$ cat config.mk
export PLATFORM = asap7
export DESIGN_NAME = pixel_stream_gen
export DESIGN_NICKNAME = d
export VERILOG_FILES = /design/src/rtl/pixel_stream_gen.sv
export SDC_FILE = /design/constraint.sdc
export NUM_CORES = 1
export LEC_CHECK = 0
export BUFFER_PORTS_ARGS = -buffer_cell BUFx2_ASAP7_75t_R
export CORE_ASPECT_RATIO = 0.6
export CORE_MARGIN = 0.5
export CORE_UTILIZATION = 40
export CORNER = TC
export CTS_BUF_LIST = BUFx16f_ASAP7_75t_R
export CTS_CLUSTER_DIAMETER = 5
export CTS_CLUSTER_SIZE = 8
export DETAILED_ROUTE_END_ITERATION = 10
export PLACE_DENSITY = 0.57
export SLEW_MARGIN = 20
export SYNTH_ARGS = -nofsm -noshare
export SYNTH_HDL_FRONTEND = slang
export SYNTH_SLANG_ARGS = --single-unit
$ cat constraint.sdc
# times in ps, capacitances in fF
create_clock -name clk -period 820 [get_ports clk]
set_input_delay 123 -clock clk [delete_from_list [all_inputs] [get_ports clk]]
set_output_delay 123 -clock clk [all_outputs]
set_load 2 [all_outputs]
$ cat src/rtl/pixel_stream_gen.sv
// Raster-scan pixel source: one IMG_WIDTH x IMG_HEIGHT frame per start, background plus three square markers.
// Optional pixel noise (16-bit LFSR, clamped) is enabled by defining PIXEL_STREAM_GEN_NOISE_EN.
module pixel_stream_gen #(
  parameter int          IMG_WIDTH  = 640,
  parameter int          IMG_HEIGHT = 480,
  parameter int          MARK_SIZE  = 4,
  parameter int          BG_VAL     = 300,
  parameter logic [35:0] COLOR0     = {12'd50, 12'd100, 12'd150},
  parameter logic [35:0] COLOR1     = {12'd450, 12'd500, 12'd550},
  parameter logic [35:0] COLOR2     = {12'd900, 12'd950, 12'd1000},
  localparam int         XW         = $clog2(IMG_WIDTH),
  localparam int         YW         = $clog2(IMG_HEIGHT)
) (
  input  logic               clk,
  input  logic               rst,
  input  logic               start,
  input  logic [XW-1:0]      cx0,
  input  logic [XW-1:0]      cx1,
  input  logic [XW-1:0]      cx2,
  input  logic [YW-1:0]      cy0,
  input  logic [YW-1:0]      cy1,
  input  logic [YW-1:0]      cy2,
  input  logic               ready,
  output logic signed [11:0] pixel_r,
  output logic signed [11:0] pixel_g,
  output logic signed [11:0] pixel_b,
  output logic               pixel_valid,
  output logic [XW-1:0]      x,
  output logic [YW-1:0]      y,
  output logic               busy,
  output logic               frame_done
);

  // Handshake: a pixel transfers (beat) on a cycle where pixel_valid & ready; without a beat
  // every pixel output holds; ready is ignored while pixel_valid is low.

  localparam int CW = ((XW > YW) ? XW : YW) + $clog2(MARK_SIZE) + 2;
  localparam logic signed [CW-1:0] HALF = CW'(MARK_SIZE / 2);
  localparam logic [35:0] BG_RGB = {12'(BG_VAL), 12'(BG_VAL), 12'(BG_VAL)};

  typedef enum logic [1:0] {S_IDLE, S_RUN, S_DONE} state_t;

  state_t              state_q, state_d;
  logic [2:0][XW-1:0]  cx_q, cx_d;
  logic [2:0][YW-1:0]  cy_q, cy_d;
  logic [XW-1:0]       nx;
  logic [YW-1:0]       ny;
  logic                nvalid, ndone, load_rgb, zero_rgb;
  logic                beat, last_pix;
  logic [2:0]          hit;
  logic [35:0]         ideal_rgb, pix_d;

  // Signed, widened compare so regions clip cleanly at both frame edges.
  function automatic logic in_span(input logic signed [CW-1:0] p, input logic signed [CW-1:0] c);
    return (p >= c - HALF) && (p <= c + HALF - CW'(1));
  endfunction

  assign beat     = pixel_valid & ready;
  assign last_pix = (x == XW'(IMG_WIDTH - 1)) && (y == YW'(IMG_HEIGHT - 1));

  always_comb begin
    state_d  = state_q;
    cx_d     = cx_q;
    cy_d     = cy_q;
    nx       = x;
    ny       = y;
    nvalid   = pixel_valid;
    ndone    = 1'b0;
    load_rgb = 1'b0;
    zero_rgb = 1'b0;
    case (state_q)
      S_IDLE: begin
        if (start) begin
          state_d  = S_RUN;
          cx_d     = {cx2, cx1, cx0};
          cy_d     = {cy2, cy1, cy0};
          nx       = '0;
          ny       = '0;
          nvalid   = 1'b1;
          load_rgb = 1'b1;
        end
      end
      S_RUN: begin
        if (beat) begin
          if (last_pix) begin
            state_d  = S_DONE;
            nx       = '0;
            ny       = '0;
            nvalid   = 1'b0;
            ndone    = 1'b1;
            zero_rgb = 1'b1;
          end else begin
            if (x == XW'(IMG_WIDTH - 1)) begin
              nx = '0;
              ny = y + YW'(1);
            end else begin
              nx = x + XW'(1);
            end
            load_rgb = 1'b1;
          end
        end
      end
      S_DONE:  state_d = S_IDLE;
      default: state_d = S_IDLE;
    endcase
  end

  // Colour is chosen from the next coordinates and next centres so it lines up with x,y.
  always_comb begin
    for (int k = 0; k < 3; k++) begin
      hit[k] = in_span(CW'(nx), CW'(cx_d[k])) && in_span(CW'(ny), CW'(cy_d[k]));
    end
    if (hit[0])      ideal_rgb = COLOR0;
    else if (hit[1]) ideal_rgb = COLOR1;
    else if (hit[2]) ideal_rgb = COLOR2;
    else             ideal_rgb = BG_RGB;
  end

`ifdef PIXEL_STREAM_GEN_NOISE_EN
  localparam logic [15:0] SEED = 16'hACE1;
  logic [15:0] lfsr_q, lfsr_d;

  function automatic logic [11:0] add_noise(input logic [11:0] v, input logic [2:0] n);
    logic signed [13:0] s;
    s = $signed({2'b00, v}) + $signed({11'b0, n}) - 14'sd4;
    if (s < 0)              return 12'd0;
    else if (s > 14'sd2047) return 12'd2047;
    else                    return s[11:0];
  endfunction

  always_comb begin
    lfsr_d = lfsr_q;
    if (state_q == S_IDLE && start)
      lfsr_d = SEED;
    else if (state_q == S_RUN && beat)
      lfsr_d = {lfsr_q[14:0], lfsr_q[15] ^ lfsr_q[13] ^ lfsr_q[12] ^ lfsr_q[10]};
    pix_d = {add_noise(ideal_rgb[35:24], lfsr_d[2:0]),
             add_noise(ideal_rgb[23:12], lfsr_d[6:4]),
             add_noise(ideal_rgb[11:0],  lfsr_d[10:8])};
  end

  always_ff @(posedge clk or posedge rst) begin
    if (rst) lfsr_q <= SEED;
    else     lfsr_q <= lfsr_d;
  end
`else
  assign pix_d = ideal_rgb;
`endif

  always_ff @(posedge clk or posedge rst) begin
    if (rst) begin
      state_q     <= S_IDLE;
      cx_q        <= '0;
      cy_q        <= '0;
      x           <= '0;
      y           <= '0;
      pixel_valid <= 1'b0;
      busy        <= 1'b0;
      frame_done  <= 1'b0;
      pixel_r     <= '0;
      pixel_g     <= '0;
      pixel_b     <= '0;
    end else begin
      state_q     <= state_d;
      cx_q        <= cx_d;
      cy_q        <= cy_d;
      x           <= nx;
      y           <= ny;
      pixel_valid <= nvalid;
      busy        <= (state_d == S_RUN);
      frame_done  <= ndone;
      if (zero_rgb) begin
        pixel_r <= '0;
        pixel_g <= '0;
        pixel_b <= '0;
      end else if (load_rgb) begin
        pixel_r <= pix_d[35:24];
        pixel_g <= pix_d[23:12];
        pixel_b <= pix_d[11:0];
      end
    end
  end

endmodule
== Yosys cells after proc, flatten, opt, wreduce, memory -nomap -nowiden ==
Cells that the tools add are included.

* Flip-flop bits (word level): 117
* Bits in latches: 0
* Bits in writable memories: 0
* Bits in read-only memories: 0
* Bits of input ports: 61
* Output and inout bits: 58
* Word-level logic and storage cells: 107
* Memories: 0

* Add/sub/neg operators: 20
* Multiply operators: 0
* Divide/modulo/power cells: 0
* Magnitude comparators: 12
* Equality and inequality tests: 7
* Shifts and indexed selects: 0
* Multiplexer cells: 38
* Bitwise operators: 1
* Reductions and logical operators: 14

{| class="wikitable"
|+ Operator list
! kind !! number
|-
| 34-bit two-way mux || 3
|-
| 12-bit two-way mux || 6
|-
| 30-bit two-way mux || 2
|-
| 27-bit two-way mux || 2
|-
| 10-bit two-way mux || 4
|-
| 11-bit by 12-bit less-or-equal comparator with 1-bit output || 3
|-
| 9-bit two-way mux || 4
|-
| 11-bit by 1-bit subtractor with 12-bit output, second input constant || 3
|-
| 10-bit by 2-bit adder with 11-bit output, second input constant || 3
|-
| 11-bit greater-or-equal comparator || 3
|-
| 10-bit by 11-bit less-or-equal comparator with 1-bit output || 3
|-
| 10-bit by 1-bit subtractor with 11-bit output, second input constant || 3
|-
| 10-bit by 2-bit subtractor with 11-bit output, second input constant || 3
|-
| 9-bit by 2-bit adder with 10-bit output, second input constant || 3
|-
| 10-bit greater-or-equal comparator || 3
|-
| 9-bit by 2-bit subtractor with 10-bit output, second input constant || 3
|-
| 10-bit case mux with 2 select lines || 1
|-
| 9-bit case mux with 2 select lines || 1
|-
| 10-bit by 1-bit adder with 10-bit output, second input constant || 1
|-
| 10-bit == test, second input constant || 1
|-
| 1-bit logical AND || 10
|-
| 9-bit by 1-bit adder with 9-bit output, second input constant || 1
|-
| 9-bit == test, second input constant || 1
|-
| 1-bit two-way mux || 9
|-
| other kinds (9) || 16
|}

== Longest topological paths before layout ==
Gate-level depths: netlist (run 1).

* Depth after elaboration: 13
* Mapped depth: 17
* Depth with buffers taken out: 13

== Least setup slack after synthesis (run 1) ==
Ideal clock, no wire load.

* Path type: input to register
* From: input port start
* To: register pixel_g[3]
* Setup time: 22.5 ps
* Data arrival time: 548.2 ps
* Data required time: 797.5 ps
* Path slack: 249.3 ps
* Stages: 15
* Path buffers: 3
* Path through: BUFx3 > BUFx3 > AND4x1 > AO21x1 > BUFx2 > OR5x1 > NOR2x1 > XNOR2x2 > OA22x2 > AO222x2 > OA22x2 > MAJx2 > OAI21x1 > AO211x2 > AO32x1

{| class="wikitable"
|+ RTL lines
! item !! line !! text
|-
| start: declaration || 16 || <nowiki>input logic start,</nowiki>
|-
| end signal: assignment || 178 || <nowiki>pixel_g <= pix_d[23:12];</nowiki>
|-
| end: declaration || 25 || <nowiki>output logic signed [11:0] pixel_g,</nowiki>
|}

==> impl_metrics.env, run 1 <==
export IMPL_area_growth_syn_to_layout_pct=6.73
export IMPL_crit_path_max_incr_delay_ps=120
export IMPL_ys_ff_latch=91
export IMPL_wl_m2_um=1960
export IMPL_pre_cts_slack_ps=104
export IMPL_grt_max_degree=55
export IMPL_synth_area_um2=148
export IMPL_critPathBufInv=2
export IMPL_nFillCells=1914
export IMPL_pwr_density_cell_nw_per_um2=6010
export IMPL_drtPass1Iterations=4
export IMPL_clock_tree_root_cell="BUFx16f"
export IMPL_rsz0062_at_grt="no"
export IMPL_layout_common_cells="AO21x1 (119), BUFx2 (109), INVx1 (101), DFFASRHQNx1 (91), TIEHIx1 (91)"
export IMPL_cts_htree_levels=3
export IMPL_dp_hpwl_um=3190
export IMPL_holdBufCountCts=0
export IMPL_fin_skew_ps=5.30
export IMPL_ctsResizeCount=0
export IMPL_coreArea_um2=368
export IMPL_numCtsBuffers=9
export IMPL_final_max_slew_viol_count=0
export IMPL_clkPwrFrac_pct=15.0
export IMPL_start_kind="flip-flop"
export IMPL_fin_crit_ps=702
export IMPL_p_leak_nw=121
export IMPL_status="finished clean"
export IMPL_slew_headroom_pct=28.4
export IMPL_multiInputGateArea_um2=97.6
export IMPL_avgViaCountPerCell=8.59
export IMPL_use_m3_pct=16.6
export IMPL_yosys_warnings=1
export IMPL_drt_iter0_drc=427
export IMPL_insertion_delay_ps=52
export IMPL_clkTransAtPathRegs_ps=15
export IMPL_path_max_fanout=36
export IMPL_drc_errors=0
export IMPL_combPwrFrac_pct=65.5
export IMPL_critPathSlowestCell="DFFASRHQNx1"
export IMPL_port_buffers=109
export IMPL_crit_type="flip-flop to flip-flop"
export IMPL_vias=12131
export IMPL_grt_overflow=0
export IMPL_clock_path_buffers=2
export IMPL_crit_chain="NAND3x2 -> BUFx3 -> NOR2x1 -> AO21x1 -> INVx1 -> AO21x1 -> NAND2x1 -> OA21x2 -> OA21x2 -> OR5x1 -> AO31x2 -> OR3x1 -> AO32x1 -> AO21x2"
export IMPL_synthDistinctLibCells=53
export IMPL_cts_setup_buffers=0
export IMPL_grt_pass1_vias=9816
export IMPL_finalNetCount=1358
export IMPL_final_hold_violation_count=0
export IMPL_layout_area_seq_um2=34.5
export IMPL_max_cap_viol_count=0
export IMPL_place_gp_congestion=0.615
export IMPL_timing_final_ws_setup_ps=118
export IMPL_die_h_um=15.9
export IMPL_wl_um=4030
export IMPL_synthFlopType="DFFASRHQNx1"
export IMPL_final_common_cell="AO21x1"
export IMPL_m2_usage_pct=35.2
export IMPL_busiest_layer="M2"
export IMPL_synthCells=1190
export IMPL_wl_per_cell_um=2.86
export IMPL_die_w_um=25.9
export IMPL_route_m3_wl_um=1450
export IMPL_cts_sinks=91
export IMPL_final_layout_size_suffix_gt1_share_pct=34.9
export IMPL_fp_row_count=55
export IMPL_worst_pin_slew_ps=229
export IMPL_dr_wl_m4_um=576
export IMPL_syn_avg_cell_area_um2=0.125
export IMPL_io_pins=119
export IMPL_antenna_left=0
export IMPL_tns_ps=0
export IMPL_p_int_uw=533
export IMPL_ir_drop_uv=1760
export IMPL_async_flop_share_pct=100
export IMPL_initial_core_util_pct=40.3
export IMPL_cp_arrival_ps=744
export IMPL_critPathCaptureType="flip-flop"
export IMPL_grt_first_pass_wirelength_um=5930
export IMPL_n_antenna_cell=0
export IMPL_crit_required_ps=862
export IMPL_power_share_sequential_pct=19.5
export IMPL_cts_tree="built"
export IMPL_max_freq_mhz=1430
export IMPL_dieArea_um2=411
export IMPL_grt_usage_pct=11.8
export IMPL_period_share_pct=85.6
export IMPL_setup_viol=0
export IMPL_cpLargestDelayFamily="simple AND/OR/NAND/NOR gates"
export IMPL_yosysSeqAreaShare_pct=23.3
export IMPL_p_sw_uw=417
export IMPL_grt_use_m4_pct=5.56
export IMPL_hold_class="flip-flop to flip-flop"
export IMPL_p_sw_share_pct=43.9
metrics by stage:
stage / cells / hold WS, ps / utilization, % / total power [mW] / instance area [µm²]
after floorplan: 1288 / 72.9 / - / 0.752 / 153
after global placement: 1396 / 71.7 / 42.0 / 0.800 / 154
after detailed placement: 1396 / 71.4 / 42.0 / 0.802 / 154
after CTS: 1412 / 71.0 / 43.0 / 0.946 / 158
after global routing: 1412 / 73.3 / 43.0 / 0.983 / 158
final: 1412 / 70.2 / 43.0 / 0.950 / 158
path summary, 6_finish.rpt:
kind,startpoint,cells after the start,slack [ps],to
min in group asynchronous,rst,2,93,cx_q[9]$_DFF_PP0_
worst min register to register,pixel_r[6]$_DFFE_PP0P_,2,70,pixel_r[6]$_DFFE_PP0P_
worst max-delay path,frame_done$_DFF_PP0_,14,118,pixel_r[5]$_DFFE_PP0P_
worst max register to register,frame_done$_DFF_PP0_,14,118,pixel_r[5]$_DFFE_PP0P_
max in group asynchronous,rst,3,572,y[2]$_DFF_PP0_
worst min-delay path,pixel_r[6]$_DFFE_PP0P_,2,70,pixel_r[6]$_DFFE_PP0P_
cell type report:
cell class,instances,share of cell area (%)
tie cells,100,2.76
multi-input cells,853,61.7
clock inverters,7,0.534
well taps,110,2.03
clock buffers,9,1.82
flip-flops and latches,91,21.8
repair buffers,121,5.76
inverters,121,3.58
registers in the layout (all words and copies together) (netlist names):
name	cells
pixel_g	3
x	10
pixel_valid	1
cx_q	30
frame_done	1
state_q	1
pixel_b	7
cy_q	27
y	9
pixel_r	2
power groups by stage:
stage          registers (mW)  logic (mW)  clock network, mW
6_report                0.186       0.622              0.143
5_1_grt                 0.188       0.648              0.148
4_1_cts                 0.186       0.616              0.144
3_5_place_dp            0.188       0.614                  0
3_3_place_gp            0.188       0.613                  0
2_1_floorplan           0.182       0.570                  0
synth_stat cells, types with 23 or more instances:
cell type | count | area (µm²)
DFFASRHQNx1 | 91 | 34.5
OR3x1 | 49 | 4.29
AND3x1 | 32 | 2.80
AND2x2 | 50 | 4.37
INVx1 | 102 | 4.46
AOI21x1 | 28 | 3.27
AO21x1 | 119 | 10.4
BUFx3 | 23 | 2.01
OR4x1 | 25 | 2.55
XNOR2x2 | 76 | 12.2
NOR2x1 | 72 | 6.30
BUFx2 | 85 | 6.20
OA211x2 | 29 | 3.38
AND4x1 | 54 | 5.51
NAND2x1 | 44 | 3.85
OA21x2 | 37 | 3.78
worst reg2reg max path, stage by stage, from the launching register on:
cell,delay [ps]
DFFASRHQNx1,120
NAND3x2,89
BUFx3,77
NOR2x1,54
AO21x1,47
INVx1,39
AO21x1,30
NAND2x1,13
OA21x2,28
OA21x2,25
OR5x1,48
AO31x2,25
OR3x1,37
AO32x1,34
AO21x2,25
routing by layer:
layer | up-vias | part of all wire [%]
M1 | 4328 | -
M2 | 6822 | 48
M3 | 913 | 36
M4 | 68 | 14
M5 | 0 | 1.3
M6 | 0 | 0
M7 | - | 0
logic make-up (layout without fill, tap and decap cells):
family                   count (synthesis)  after routing  share of synthesized area [%]
other                                    2            100                         0.0590
AND/OR/NAND/NOR                        400            400                           26.4
XOR/XNOR                                95             95                           10.3
flip-flops                              91             91                           23.3
AO/OA/AOI/OAI                          338            338                           27.3
buffers and inverters                  244            258                           10.8
adder cells (fa/ha/maj)                 20             20                           1.79
Note: power is estimated with default switching activity, not from simulation.
==> run 2: changes to the inputs <==
==> constraint.sdc (replaced) <==
# times in ps, capacitances in fF
create_clock -name clk -period 870 [get_ports clk]
set_input_delay 87 -clock clk [delete_from_list [all_inputs] [get_ports clk]]
set_output_delay 87 -clock clk [all_outputs]
set_load 2 [all_outputs]
==> run 2 against run 1 <==
Critical path type unchanged. Fmax increased by 0.71%. Power shrank 6.0%. Global-route usage increased by 0.21 points. Critical endpoint is now pixel_b[1]$_DFFE_PP0P_.
==> impl_metrics.env, run 2 (synthesis gave the netlist of run 1 again) <==
export IMPL_status="finished clean"
export IMPL_pwr_density_cell_nw_per_um2=5680
export IMPL_setup_viol=0
export IMPL_final_max_slew_viol_count=0
export IMPL_cts_tree="built"
export IMPL_power_uw=894
export IMPL_io_pins=119
export IMPL_port_buffers=109
export IMPL_finalNetCount=1353
export IMPL_grt_pass1_vias=9618
export IMPL_grt_overflow=0
export IMPL_rr_startpoint="frame_done$_DFF_PP0_"
export IMPL_largest_register_ffs=30
export IMPL_insertion_delay_ps=52
export IMPL_multiInputGateArea_um2=97.6
export IMPL_top_regs="cx_q (30), cy_q (27), x (10)"
export IMPL_clock_path_buffers=2
export IMPL_slew_headroom_pct=33.6
export IMPL_crit_required_ps=901
export IMPL_hold_class="primary input to flip-flop"
export IMPL_ir_drop_uv=1570
export IMPL_p_sw_share_pct=43.9
export IMPL_final_common_cell="AO21x1"
export IMPL_crit_type="flip-flop to flip-flop"
export IMPL_drt_iter0_drc=340
export IMPL_coreArea_um2=368
export IMPL_n_antenna_cell=0
export IMPL_p_int_uw=502
export IMPL_wl_per_cell_um=2.96
export IMPL_cp_arrival_ps=728
export IMPL_worst_pin_slew_ps=212
export IMPL_r2r_cells=14
export IMPL_antenna_left=0
export IMPL_dr_wl_m4_um=647
export IMPL_final_hold_violation_count=0
export IMPL_drc_errors=0
export IMPL_path_max_fanout=40
export IMPL_grt_usage_pct=12.0
export IMPL_critPathCaptureType="flip-flop"
export IMPL_power_share_sequential_pct=19.6
export IMPL_cts_sinks=91
export IMPL_wl_m2_um=2010
export IMPL_p_leak_nw=120
export IMPL_largest_register="cx_q"
export IMPL_dpl_cell_area_um2=154
export IMPL_combPwrFrac_pct=65.5
export IMPL_cts_htree_levels=3
export IMPL_clkPwrFrac_pct=14.9
export IMPL_final_layout_size_suffix_gt1_share_pct=34.5
export IMPL_ctsResizeCount=0
export IMPL_fin_crit_ps=697
export IMPL_tns_ps=0
export IMPL_numCtsBuffers=9
export IMPL_period_share_pct=80.1
export IMPL_clkTransAtPathRegs_ps=13
export IMPL_start_kind="flip-flop"
export IMPL_dieArea_um2=411
export IMPL_grt_first_pass_wirelength_um=5930
export IMPL_die_h_um=15.9
export IMPL_avgViaCountPerCell=8.64
export IMPL_r2r_end="pixel_b[1]$_DFFE_PP0P_"
export IMPL_place_gp_congestion=0.607
export IMPL_p_sw_uw=392
export IMPL_max_cap_viol_count=0
export IMPL_worstHoldStart="cy0[7]"
export IMPL_route_m3_wl_um=1470
export IMPL_worst_hold_slack_ps=65.2
export IMPL_clock_tree_root_cell="BUFx16f"
export IMPL_drtPass1Iterations=4
export IMPL_holdPathEnd="cy_q[7]$_DFF_PP0_"
export IMPL_fp_row_count=55
export IMPL_nFillCells=1947
export IMPL_top_layer="M5"
export IMPL_initial_core_util_pct=40.3
export IMPL_vias=12163
export IMPL_cts_setup_buffers=0
export IMPL_wl_um=4170
export IMPL_fin_skew_ps=5.11
export IMPL_design_area_um2=157
export IMPL_layout_area_seq_um2=34.5
export IMPL_layout_common_cells="AO21x1 (119), BUFx2 (109), INVx1 (102), DFFASRHQNx1 (91), TIEHIx1 (91)"
export IMPL_die_w_um=25.9
export IMPL_rsz0062_at_grt="no"
export IMPL_reg2reg_slack_ps=173
export IMPL_area_growth_syn_to_layout_pct=6.24
export IMPL_dp_hpwl_um=3290
export IMPL_grt_max_degree=65
export IMPL_holdPathStages=2
export IMPL_max_freq_mhz=1440
export IMPL_holdBufCountCts=0
## run 2: area by class of cell
type | instances | area share [%]
clock buffer | 9 | 1.83
tap | 110 | 2.04
tie | 100 | 2.78
clock inverter | 7 | 0.352
inverter | 121 | 3.59
multi-input combinational | 853 | 62.0
timing repair buffer | 116 | 5.51
sequential | 91 | 21.9
## run 2: worst max-delay path by stage
| stage | endpoint | slack, ps | depth (start not counted) | from |
|---|---|---|---|---|
| after floorplan | pixel_g[3]$_DFFE_PP0P_ | 335 | 15 | start |
| after global placement | pixel_b[1]$_DFFE_PP0P_ | 188 | 14 | frame_done$_DFF_PP0_ |
| after detailed placement | pixel_r[5]$_DFFE_PP0P_ | 178 | 14 | start |
| after CTS | pixel_b[1]$_DFFE_PP0P_ | 175 | 14 | frame_done$_DFF_PP0_ |
| after global routing | pixel_b[1]$_DFFE_PP0P_ | 153 | 14 | frame_done$_DFF_PP0_ |
| final | pixel_b[1]$_DFFE_PP0P_ | 173 | 14 | frame_done$_DFF_PP0_ |
## run 2: power by group through the flow
stage	sequential [mW]	clock, mW	combinational, mW
2_1_floorplan	0.171	0	0.537
3_3_place_gp	0.177	0	0.577
3_5_place_dp	0.177	0	0.579
4_1_cts	0.175	0.134	0.580
5_1_grt	0.177	0.138	0.608
6_report	0.175	0.133	0.586
## run 2: metal layers
metal / global-route usage (%) / vias up
M7: 0 / -
M6: 0 / 0
M5: 1.34 / 0
M4: 5.95 / 67
M3: 16.7 / 998
M2: 35.9 / 6775
M1: - / 4323
## run 2: critical path: stages, from the launching register on
cell and delay [ps]:
DFFASRHQNx1 109, BUFx3 70, AND3x1 76, BUFx3 55
NOR2x1 20, AO21x1 44, XNOR2x2 38, OA22x2 26
OA211x2 35, AO221x1 30, AO22x1 25, OA21x2 19
AO221x1 36, AOI211x1 32, AO221x1 35
## run 2: per-stage QoR
step | utilization, % | std cells | setup slack (ps)
floorplan | - | 1288 | 335
global placement | 41.9 | 1391 | 188
detailed placement | 41.9 | 1391 | 178
CTS | 42.8 | 1407 | 175
global route | 42.8 | 1407 | 153
finish | 42.8 | 1407 | 173
==> run 3: changes to the inputs <==
==> constraint.sdc (replaced) <==
# times in ps, capacitances in fF
create_clock -name clk -period 660 [get_ports clk]
set_input_delay 66 -clock clk [delete_from_list [all_inputs] [get_ports clk]]
set_output_delay 66 -clock clk [all_outputs]
set_load 2 [all_outputs]
==> run 3 against run 2 <==
Sequential power is 31% higher. Via count is 0.65% higher. First-iteration DRC count shrank 13%. Design area is 1.6% higher. Critical path type unchanged. Highest routed layer unchanged.
==> impl_metrics.env, run 3 (synthesis gave the netlist of run 1 again) <==
export IMPL_grt_usage_pct=12.0
export IMPL_insertion_delay_ps=52
export IMPL_ir_drop_uv=2390
export IMPL_area_growth_syn_to_layout_pct=7.93
export IMPL_final_max_slew_viol_count=0
export IMPL_cts_htree_levels=3
export IMPL_pre_cts_slack_ps=62.7
export IMPL_pwr_density_cell_nw_per_um2=7500
export IMPL_start_kind="flip-flop"
export IMPL_worst_pin_slew_ps=191
export IMPL_vias=12242
export IMPL_path_max_fanout=12
export IMPL_final_common_cell="AO21x1"
export IMPL_finalNetCount=1377
export IMPL_coreArea_um2=368
export IMPL_top_regs="cx_q (30), cy_q (27), x (10)"
export IMPL_grt_overflow=0
export IMPL_n_antenna_cell=0
export IMPL_status="finished clean"
export IMPL_dieArea_um2=411
export IMPL_cts_tree="built"
export IMPL_drt_iter0_drc=295
export IMPL_max_cap_viol_count=0
export IMPL_crit_type="flip-flop to flip-flop"
export IMPL_rsz0062_at_grt="no"
export IMPL_hold_class="primary input to async pin"
export IMPL_slew_headroom_pct=40.3
export IMPL_io_pins=119
export IMPL_antenna_left=0
export IMPL_clock_tree_root_cell="BUFx16f"
export IMPL_drtPass1Iterations=4
export IMPL_wl_m2_um=2020
export IMPL_ctsResizeCount=0
export IMPL_grt_max_degree=57
export IMPL_die_h_um=15.9
export IMPL_dp_hpwl_um=3270
export IMPL_die_w_um=25.9
export IMPL_fin_skew_ps=4.80
export IMPL_critPathCaptureType="flip-flop"
export IMPL_tns_ps=0
export IMPL_numCtsBuffers=9
export IMPL_dr_wl_m4_um=582
export IMPL_cp_arrival_ps=641
export IMPL_final_layout_size_suffix_gt1_share_pct=35.8
export IMPL_timing_final_ws_setup_ps=50.6
export IMPL_fin_util_pct=43.5
export IMPL_worst_hold_slack_ps=33.8
export IMPL_fin_crit_ps=609
export IMPL_setup_viol=0
export IMPL_cts_sinks=91
export IMPL_holdBufCountCts=0
export IMPL_wl_per_cell_um=2.90
export IMPL_max_freq_mhz=1640
export IMPL_grt_first_pass_wirelength_um=5950
export IMPL_layout_common_cells="AO21x1 (119), BUFx2 (109), INVx1 (101), DFFASRHQNx1 (91), TIEHIx1 (91)"
export IMPL_drc_errors=0
export IMPL_period_share_pct=92.3
export IMPL_wl_um=4160
export IMPL_route_m3_wl_um=1500
export IMPL_grt_pass1_vias=9745
export IMPL_clock_path_buffers=2
export IMPL_final_hold_violation_count=0
export IMPL_avgViaCountPerCell=8.55
export IMPL_crit_required_ps=692
export IMPL_initial_core_util_pct=40.3
export IMPL_largest_register_ffs=30
export IMPL_port_buffers=109
export IMPL_largest_register="cx_q"
export IMPL_clkTransAtPathRegs_ps=14
export IMPL_nFillCells=1938
export IMPL_place_gp_congestion=0.615
export IMPL_cts_setup_buffers=0
export IMPL_fp_row_count=55
export IMPL_p_leak_nw=124
run 3: metrics by stage:
step	cells	power [mW]	cell area, µm²
floorplan	1288	0.934	153
global placement	1415	1.01	156
detailed placement	1415	1.01	156
CTS	1431	1.19	160
global route	1431	1.24	160
finish	1431	1.20	160
run 3: worst paths after layout:
kind | startpoint | endpoint | slack [ps] | cells past startpoint
max reg2reg | x[5]$_DFF_PP0_ | pixel_b[1]$_DFFE_PP0P_ | 51 | 13
min reg2reg | pixel_g[3]$_DFFE_PP0P_ | pixel_g[3]$_DFFE_PP0P_ | 71 | 2
max | x[5]$_DFF_PP0_ | pixel_b[1]$_DFFE_PP0P_ | 51 | 13
min | rst | cx_q[9]$_DFF_PP0_ | 34 | 2
max in group asynchronous | rst | cy_q[2]$_DFF_PP0_ | 476 | 3
min in group clk | cy0[7] | cy_q[7]$_DFF_PP0_ | 46 | 2
run 3: layout make-up:
cell class / count / area (µm²) / area share [%]
tap: 110 / 3.21 / 2.00
sequential: 91 / 34.5 / 21.6
clock buffer: 9 / 2.89 / 1.80
clock inverter: 7 / 0.846 / 0.529
multi-input combinational: 853 / 97.6 / 61.0
tie: 100 / 4.37 / 2.73
timing repair buffer: 140 / 10.9 / 6.81
inverter: 121 / 5.66 / 3.54
run 3: metal layers:
metal	vias up	share of wire, %	GRT usage, %
M1	4368	-	-
M4	68	14	4.99
M2	6864	49	35.9
M7	-	0	0
M5	0	1.4	1.60
M6	0	0	0
M3	942	36	17.0
run 3: report_power, final:
| group | leakage (nW) | internal (mW) | switching [mW] |
|---|---|---|---|
| clock network | 5.36 | 0.0993 | 0.0797 |
| logic | 103 | 0.377 | 0.415 |
| registers | 15.3 | 0.198 | 0.0310 |
| total | 124 | 0.674 | 0.526 |
run 3: critical path: stages (launching register included):
cell	delay [ps]
DFFASRHQNx1	76
OR3x1	44
OR5x1	84
OA21x2	41
AOI21x1	44
INVx1	47
AO21x1	33
OR3x1	34
AO221x1	34
AO22x1	26
OA21x2	18
AO221x1	36
AOI211x1	32
AO221x1	35
